**config.mk**
```make
export PLATFORM = ihp-sg13g2
export DESIGN_NAME = multicycle_controller_flat
export DESIGN_NICKNAME = d
export VERILOG_FILES = /design/src/rtl/multicycle_controller_if.sv /design/src/rtl/multicycle_controller.sv /design/src/flat_wrapper.sv
export SDC_FILE = /design/constraint.sdc
export NUM_CORES = 1
export LEC_CHECK = 0
export BUFFER_PORTS_ARGS = -buffer_cell sg13g2_buf_2
export CAP_MARGIN = 10
export CORE_AREA = 18 18 81 84
export DETAILED_ROUTE_END_ITERATION = 8
export DIE_AREA = 0 0 99 102
export GPL_ROUTABILITY_DRIVEN = 0
export HOLD_SLACK_MARGIN = 0.12
export SLEW_MARGIN = 10
export SYNTH_ARGS = -nofsm -noshare
export SYNTH_HDL_FRONTEND = slang
export SYNTH_SLANG_ARGS = --single-unit
```
**constraint.sdc**
```tcl
create_clock -name clk -period 0.9 [get_ports clk]
set_input_delay 0.18 -clock clk [delete_from_list [all_inputs] [get_ports clk]]
set_output_delay 0.18 -clock clk [all_outputs]
set_load 0.005 [all_outputs]
```
**src/rtl/multicycle_controller_if.sv**
```systemverilog
// Control bundle between the multicycle controller and its datapath.
// master = controller (drives selects/enables), slave = datapath (drives instruction fields and zero).
// No handshake: all signals are valid every cycle.
interface multicycle_controller_if;
  logic [5:0] op;
  logic [5:0] func;
  logic       zero;
  logic       IorD;
  logic       MemWrite;
  logic       IRWrite;
  logic       RegDst;
  logic       MemtoReg;
  logic       RegWrite;
  logic       ALUSrcA;
  logic [1:0] ALUSrcB;
  logic [2:0] ALUControl;
  logic [1:0] PCSrc;
  logic       PCEn;
  logic [3:0] state;

  modport master (
    input  op, func, zero,
    output IorD, MemWrite, IRWrite, RegDst, MemtoReg, RegWrite,
           ALUSrcA, ALUSrcB, ALUControl, PCSrc, PCEn, state
  );

  modport slave (
    output op, func, zero,
    input  IorD, MemWrite, IRWrite, RegDst, MemtoReg, RegWrite,
           ALUSrcA, ALUSrcB, ALUControl, PCSrc, PCEn, state
  );
endinterface

```
**src/rtl/multicycle_controller.sv**
```systemverilog
// Moore control FSM for the multicycle MIPS datapath, plus ALU decode and PC enable.
// Latency: 2-5 cycles per instruction (illegal 2, beq/j 3, R/sw/addi 4, lw 5).
// No backpressure: advances one state per clock; reset aborts any instruction in flight.
module multicycle_controller (
  input  logic                    clk,
  input  logic                    reset,
  multicycle_controller_if.master ctl
);

  typedef enum logic [3:0] {
    FETCH   = 4'd0,
    DECODE  = 4'd1,
    MEMADR  = 4'd2,
    MEMRD   = 4'd3,
    MEMWB   = 4'd4,
    MEMWR   = 4'd5,
    EXECUTE = 4'd6,
    ALUWB   = 4'd7,
    BEQEX   = 4'd8,
    ADDIEX  = 4'd9,
    ADDIWB  = 4'd10,
    JEX     = 4'd11
  } state_t;

  localparam logic [5:0] OP_RTYPE = 6'b000000;
  localparam logic [5:0] OP_LW    = 6'b100011;
  localparam logic [5:0] OP_SW    = 6'b101011;
  localparam logic [5:0] OP_BEQ   = 6'b000100;
  localparam logic [5:0] OP_ADDI  = 6'b001000;
  localparam logic [5:0] OP_J     = 6'b000010;

  state_t     st, nxt;
  logic [1:0] aluop;
  logic       pcwrite;
  logic       branch;
  logic       iord, memwrite, irwrite, regdst, memtoreg, regwrite, alusrca;
  logic [1:0] alusrcb, pcsrc;
  logic [2:0] aluctl;

  always_ff @(posedge clk) begin
    if (reset) st <= FETCH;
    else       st <= nxt;
  end

  always_comb begin
    nxt      = FETCH;
    aluop    = 2'b00;
    pcwrite  = 1'b0;
    branch   = 1'b0;
    iord     = 1'b0;
    memwrite = 1'b0;
    irwrite  = 1'b0;
    regdst   = 1'b0;
    memtoreg = 1'b0;
    regwrite = 1'b0;
    alusrca  = 1'b0;
    alusrcb  = 2'b00;
    pcsrc    = 2'b00;
    case (st)
      FETCH: begin
        nxt     = DECODE;
        alusrcb = 2'b01;
        irwrite = 1'b1;
        pcwrite = 1'b1;
      end
      DECODE: begin
        alusrcb = 2'b11;
        case (ctl.op)
          OP_LW, OP_SW: nxt = MEMADR;
          OP_RTYPE:     nxt = EXECUTE;
          OP_BEQ:       nxt = BEQEX;
          OP_ADDI:      nxt = ADDIEX;
          OP_J:         nxt = JEX;
          default:      nxt = FETCH;
        endcase
      end
      MEMADR: begin
        nxt     = (ctl.op == OP_SW) ? MEMWR : MEMRD;
        alusrca = 1'b1;
        alusrcb = 2'b10;
      end
      MEMRD: begin
        nxt  = MEMWB;
        iord = 1'b1;
      end
      MEMWB: begin
        memtoreg = 1'b1;
        regwrite = 1'b1;
      end
      MEMWR: begin
        iord     = 1'b1;
        memwrite = 1'b1;
      end
      EXECUTE: begin
        nxt     = ALUWB;
        alusrca = 1'b1;
        aluop   = 2'b10;
      end
      ALUWB: begin
        regdst   = 1'b1;
        regwrite = 1'b1;
      end
      BEQEX: begin
        alusrca = 1'b1;
        aluop   = 2'b01;
        pcsrc   = 2'b01;
        branch  = 1'b1;
      end
      ADDIEX: begin
        nxt     = ADDIWB;
        alusrca = 1'b1;
        alusrcb = 2'b10;
      end
      ADDIWB: regwrite = 1'b1;
      JEX: begin
        pcsrc   = 2'b10;
        pcwrite = 1'b1;
      end
      // unreachable encodings fall back to FETCH with every enable low
      default: nxt = FETCH;
    endcase
  end

  always_comb begin
    aluctl = 3'b010;
    case (aluop)
      2'b01: aluctl = 3'b110;
      2'b10: begin
        case (ctl.func)
          6'b100000: aluctl = 3'b010;
          6'b100010: aluctl = 3'b110;
          6'b100100: aluctl = 3'b000;
          6'b100101: aluctl = 3'b001;
          6'b101010: aluctl = 3'b111;
          default:   aluctl = 3'b010;
        endcase
      end
      default: aluctl = 3'b010;
    endcase
  end

  assign ctl.IorD       = iord;
  assign ctl.MemWrite   = memwrite;
  assign ctl.IRWrite    = irwrite;
  assign ctl.RegDst     = regdst;
  assign ctl.MemtoReg   = memtoreg;
  assign ctl.RegWrite   = regwrite;
  assign ctl.ALUSrcA    = alusrca;
  assign ctl.ALUSrcB    = alusrcb;
  assign ctl.ALUControl = aluctl;
  assign ctl.PCSrc      = pcsrc;
  // zero only matters while branch is high, i.e. in BEQEX
  assign ctl.PCEn       = pcwrite | (branch & ctl.zero);
  assign ctl.state      = st;

endmodule

```
**src/flat_wrapper.sv**
```systemverilog
// flat-port wrapper written by rule: the top's interface ports become plain ports
module multicycle_controller_flat 
  (clk, reset, ctl_op, ctl_func, ctl_zero, ctl_IorD, ctl_MemWrite, ctl_IRWrite, ctl_RegDst, ctl_MemtoReg, ctl_RegWrite, ctl_ALUSrcA, ctl_ALUSrcB, ctl_ALUControl, ctl_PCSrc, ctl_PCEn, ctl_state);
  multicycle_controller_if ctl_i ();
  input  logic clk;
  input  logic reset;
  input wire logic [$bits(ctl_i.op)-1:0] ctl_op;
  input wire logic [$bits(ctl_i.func)-1:0] ctl_func;
  input wire logic [$bits(ctl_i.zero)-1:0] ctl_zero;
  output wire logic [$bits(ctl_i.IorD)-1:0] ctl_IorD;
  output wire logic [$bits(ctl_i.MemWrite)-1:0] ctl_MemWrite;
  output wire logic [$bits(ctl_i.IRWrite)-1:0] ctl_IRWrite;
  output wire logic [$bits(ctl_i.RegDst)-1:0] ctl_RegDst;
  output wire logic [$bits(ctl_i.MemtoReg)-1:0] ctl_MemtoReg;
  output wire logic [$bits(ctl_i.RegWrite)-1:0] ctl_RegWrite;
  output wire logic [$bits(ctl_i.ALUSrcA)-1:0] ctl_ALUSrcA;
  output wire logic [$bits(ctl_i.ALUSrcB)-1:0] ctl_ALUSrcB;
  output wire logic [$bits(ctl_i.ALUControl)-1:0] ctl_ALUControl;
  output wire logic [$bits(ctl_i.PCSrc)-1:0] ctl_PCSrc;
  output wire logic [$bits(ctl_i.PCEn)-1:0] ctl_PCEn;
  output wire logic [$bits(ctl_i.state)-1:0] ctl_state;
  assign ctl_i.op = ctl_op;
  assign ctl_i.func = ctl_func;
  assign ctl_i.zero = ctl_zero;
  assign ctl_IorD = ctl_i.IorD;
  assign ctl_MemWrite = ctl_i.MemWrite;
  assign ctl_IRWrite = ctl_i.IRWrite;
  assign ctl_RegDst = ctl_i.RegDst;
  assign ctl_MemtoReg = ctl_i.MemtoReg;
  assign ctl_RegWrite = ctl_i.RegWrite;
  assign ctl_ALUSrcA = ctl_i.ALUSrcA;
  assign ctl_ALUSrcB = ctl_i.ALUSrcB;
  assign ctl_ALUControl = ctl_i.ALUControl;
  assign ctl_PCSrc = ctl_i.PCSrc;
  assign ctl_PCEn = ctl_i.PCEn;
  assign ctl_state = ctl_i.state;
  multicycle_controller u_core (.clk(clk), .reset(reset), .ctl(ctl_i));
endmodule
```
==> impl_metrics.tcl <==
set metrics [dict create \
    rr_startpoint "u_core.ctl.state[2]$_SDFF_PP0_" \
    final_max_slew_viol_count 0 \
    antenna_found_initial 0 \
    p_int_mw 0.396 \
    pre_cts_ws_ns -0.0200 \
    synth_xor_area_share_pct 3.14 \
    path_max_fanout 5 \
    stdcell_count 150 \
    synth.avg_cell_area_um2 11.5 \
    clk_latency_ns 0.14 \
    min_period_ns 1.03 \
    dr_wl_metal3_mm 1.16 \
    htreeDepth 1 \
    drt_iter0_markers 44 \
    fin_skew_ns 0.00332 \
    wl_per_cell_um 21.1 \
    largest_reg_flops 4 \
    gr-total-overflow 0 \
    fmax_ghz 0.975 \
    dp.final_hpwl_mm 2.42 \
    grt_pass1_vias 801 \
    die-area_um2 10100 \
    p_switching_mw 0.117 \
    grt_first_pass_wirelength_mm 4.90 \
    vias_per_cell 5.08 \
    hold_start "ctl_op[2]" \
    ir_drop_mv 5.06 \
    timing.final.ws_setup_ns -0.125 \
    p_per_area_nw_per_um2 290 \
    drv_cap 0 \
    pin_count 34 \
    cts_root_buf "buf_2" \
    drt_pass1_iterations 4 \
    p_leak_nw 155 \
    route.detailed.drc 0 \
    dpl.cell_count 133 \
    worstSetupStartpointType "flop" \
    antenna_left 0 \
    status "finished with violations" \
    synth_flop_cell "dfrbpq_1" \
    num_rows 17 \
    metal2_length_mm 1.96 \
    critPathRequiredTime_ns 0.72 \
    synth_comb_area_leader "simple AND/OR/NAND/NOR gates" \
    hold_viol_final 0 \
    synth_compound_area_share_pct 15.3 \
    wl_mm 3.17 \
    cts_tree "done" \
    rsz0062_at_grt "yes" \
    area_delta_synth_final_pct 91.2 \
    worst_ep_arrival_time_ns 0.85 \
    cts_num_sinks 4 \
    slew_headroom_pct 93.5 \
    final_cell_mix "buf_2, buf_1, nor2_2" \
    synth_area_leaders "dfrbpq_1, nand4_1, nor2_1" \
    synth_top_area_cell "dfrbpq_1" \
    final_common_cell "buf_2" \
    synth_area_um2 924 \
    sequentialPowerShare_pct 48.6 \
    pwr-share-clk_pct 21.3 \
    n_antenna_cell 0 \
    ys_seq_area_share_pct 21.2 \
    dieWidth_um 99 \
    synth.ff_latch_count 4 \
    cts_buffer_depth 2 \
    synthMuxAreaShare_pct 0 \
    fin_setup_tns_ns -1.53 \
    clk_pin_slew_ns 0.03 \
    n_tap_cell 0 \
    start_util_pct 23.0 \
    synth-simple-area-share_pct 47.3 \
    synth_cell_types 25 \
    drv_fanout 0 \
    io_buffers 33 \
    vias 762 \
    startpoint "u_core.ctl.state[1]$_SDFF_PP0_" \
    route.metal4.wl_um 47 \
    drive_gt1_share_pct 54.7 \
    final_net_count 167 \
    finalCritPeriodShare_pct 114 \
    swShare_pct 22.8 \
    netlist_instances 80 \
    setup_viol_count_final 19 \
    cts_hold_buf 0 \
    p_total_mw 0.513 \
    ys_warn_count 1 \
    grt_util_all_layers_pct 4.37 \
    critPathCaptureType "output port" \
    die_h_um 102 \
    pwr-share-comb_pct 30.2 \
    grt_max_degree 8 \
    tightest_slew_ns 0.164 \
    path_class "reg2out" \
    numCtsBuffers 3 \
    synth_top_area_share_pct 21.2 \
    coreArea_um2 4010 \
    violations "setup timing" \
    hold_class "in2reg" \
]
## synth_stat cells (all sizes together) (2+ instances only)
library cell	n
nor3	6
nand4	6
dfrbpq	4
or2	2
buf	4
inv	8
a21oi	7
nand3	4
o21ai	6
nor2b	4
nand2	5
nand2b	5
nor2	9
nor4	3
## stage by stage
step	hold WS (ns)	util [%]	cell area [um2]
after floorplan	0.313	-	945
after global placement	0.422	33.3	1330
after detailed placement	0.421	33.3	1330
after CTS	0.278	38.2	1530
after global routing	0.294	44.0	1770
final	0.293	44.0	1770
## critical path: stages (launching register included)
cell and delay [ns]:
dfrbpq_2 0.20, buf_8 0.08, buf_16 0.08, nand2b_2 0.12, buf_8 0.09, a21oi_2 0.05, buf_2 0.08
## layer usage
metal	global-route usage, %	vias to the layer above	share of wire (%)
Metal3	5.91	16	37
Metal5	0	-	0
Metal4	0	0	1.5
Metal1	-	414	-
Metal2	12.2	332	62
## logic make-up (layout without fill, tap and decap cells)
logic type             Yosys count  after routing
AND/OR/NAND/NOR                 46             46
other                            1              4
XOR/XNOR                         2              2
AO/OA/AOI/OAI                   15             15
flip-flops                       4              4
buffers and inverters           12             79
## final cells by class
type	count	area [um2]
fill	249	2240
sequential	4	201
clock buffer	3	27.2
inverter	8	50.8
multi-input combinational	63	702
timing repair buffer	68	755
tie	4	29.0
## power by group through the flow
stage	Sequential (mW)	Combinational [mW]	Clock, mW
after detailed placement	0.250	0.114	0
after floorplan	0.251	0.0524	0
final	0.249	0.155	0.109
after CTS	0.249	0.130	0.111
after global routing	0.249	0.169	0.127
after global placement	0.250	0.111	0
## what timing repair did
item	CTS	global route
endpoints found under the hold margin	0	0
gates resized for setup	20	28
setup endpoints to repair	16	19
pin swaps	8	11
setup buffers	9	5
## worst paths after layout
check                                                      end  slack [ns]  depth (start not counted)
worst max-delay path                            ctl_ALUSrcB[1]       -0.13                          6
worst min-delay path            u_core.ctl.state[2]$_SDFF_PP0_        0.29                          4
worst max register to register  u_core.ctl.state[3]$_SDFF_PP0_       -0.10                          6
worst min register to register  u_core.ctl.state[0]$_SDFF_PP0_        0.45                          4
(Power assumes the default switching activity.)
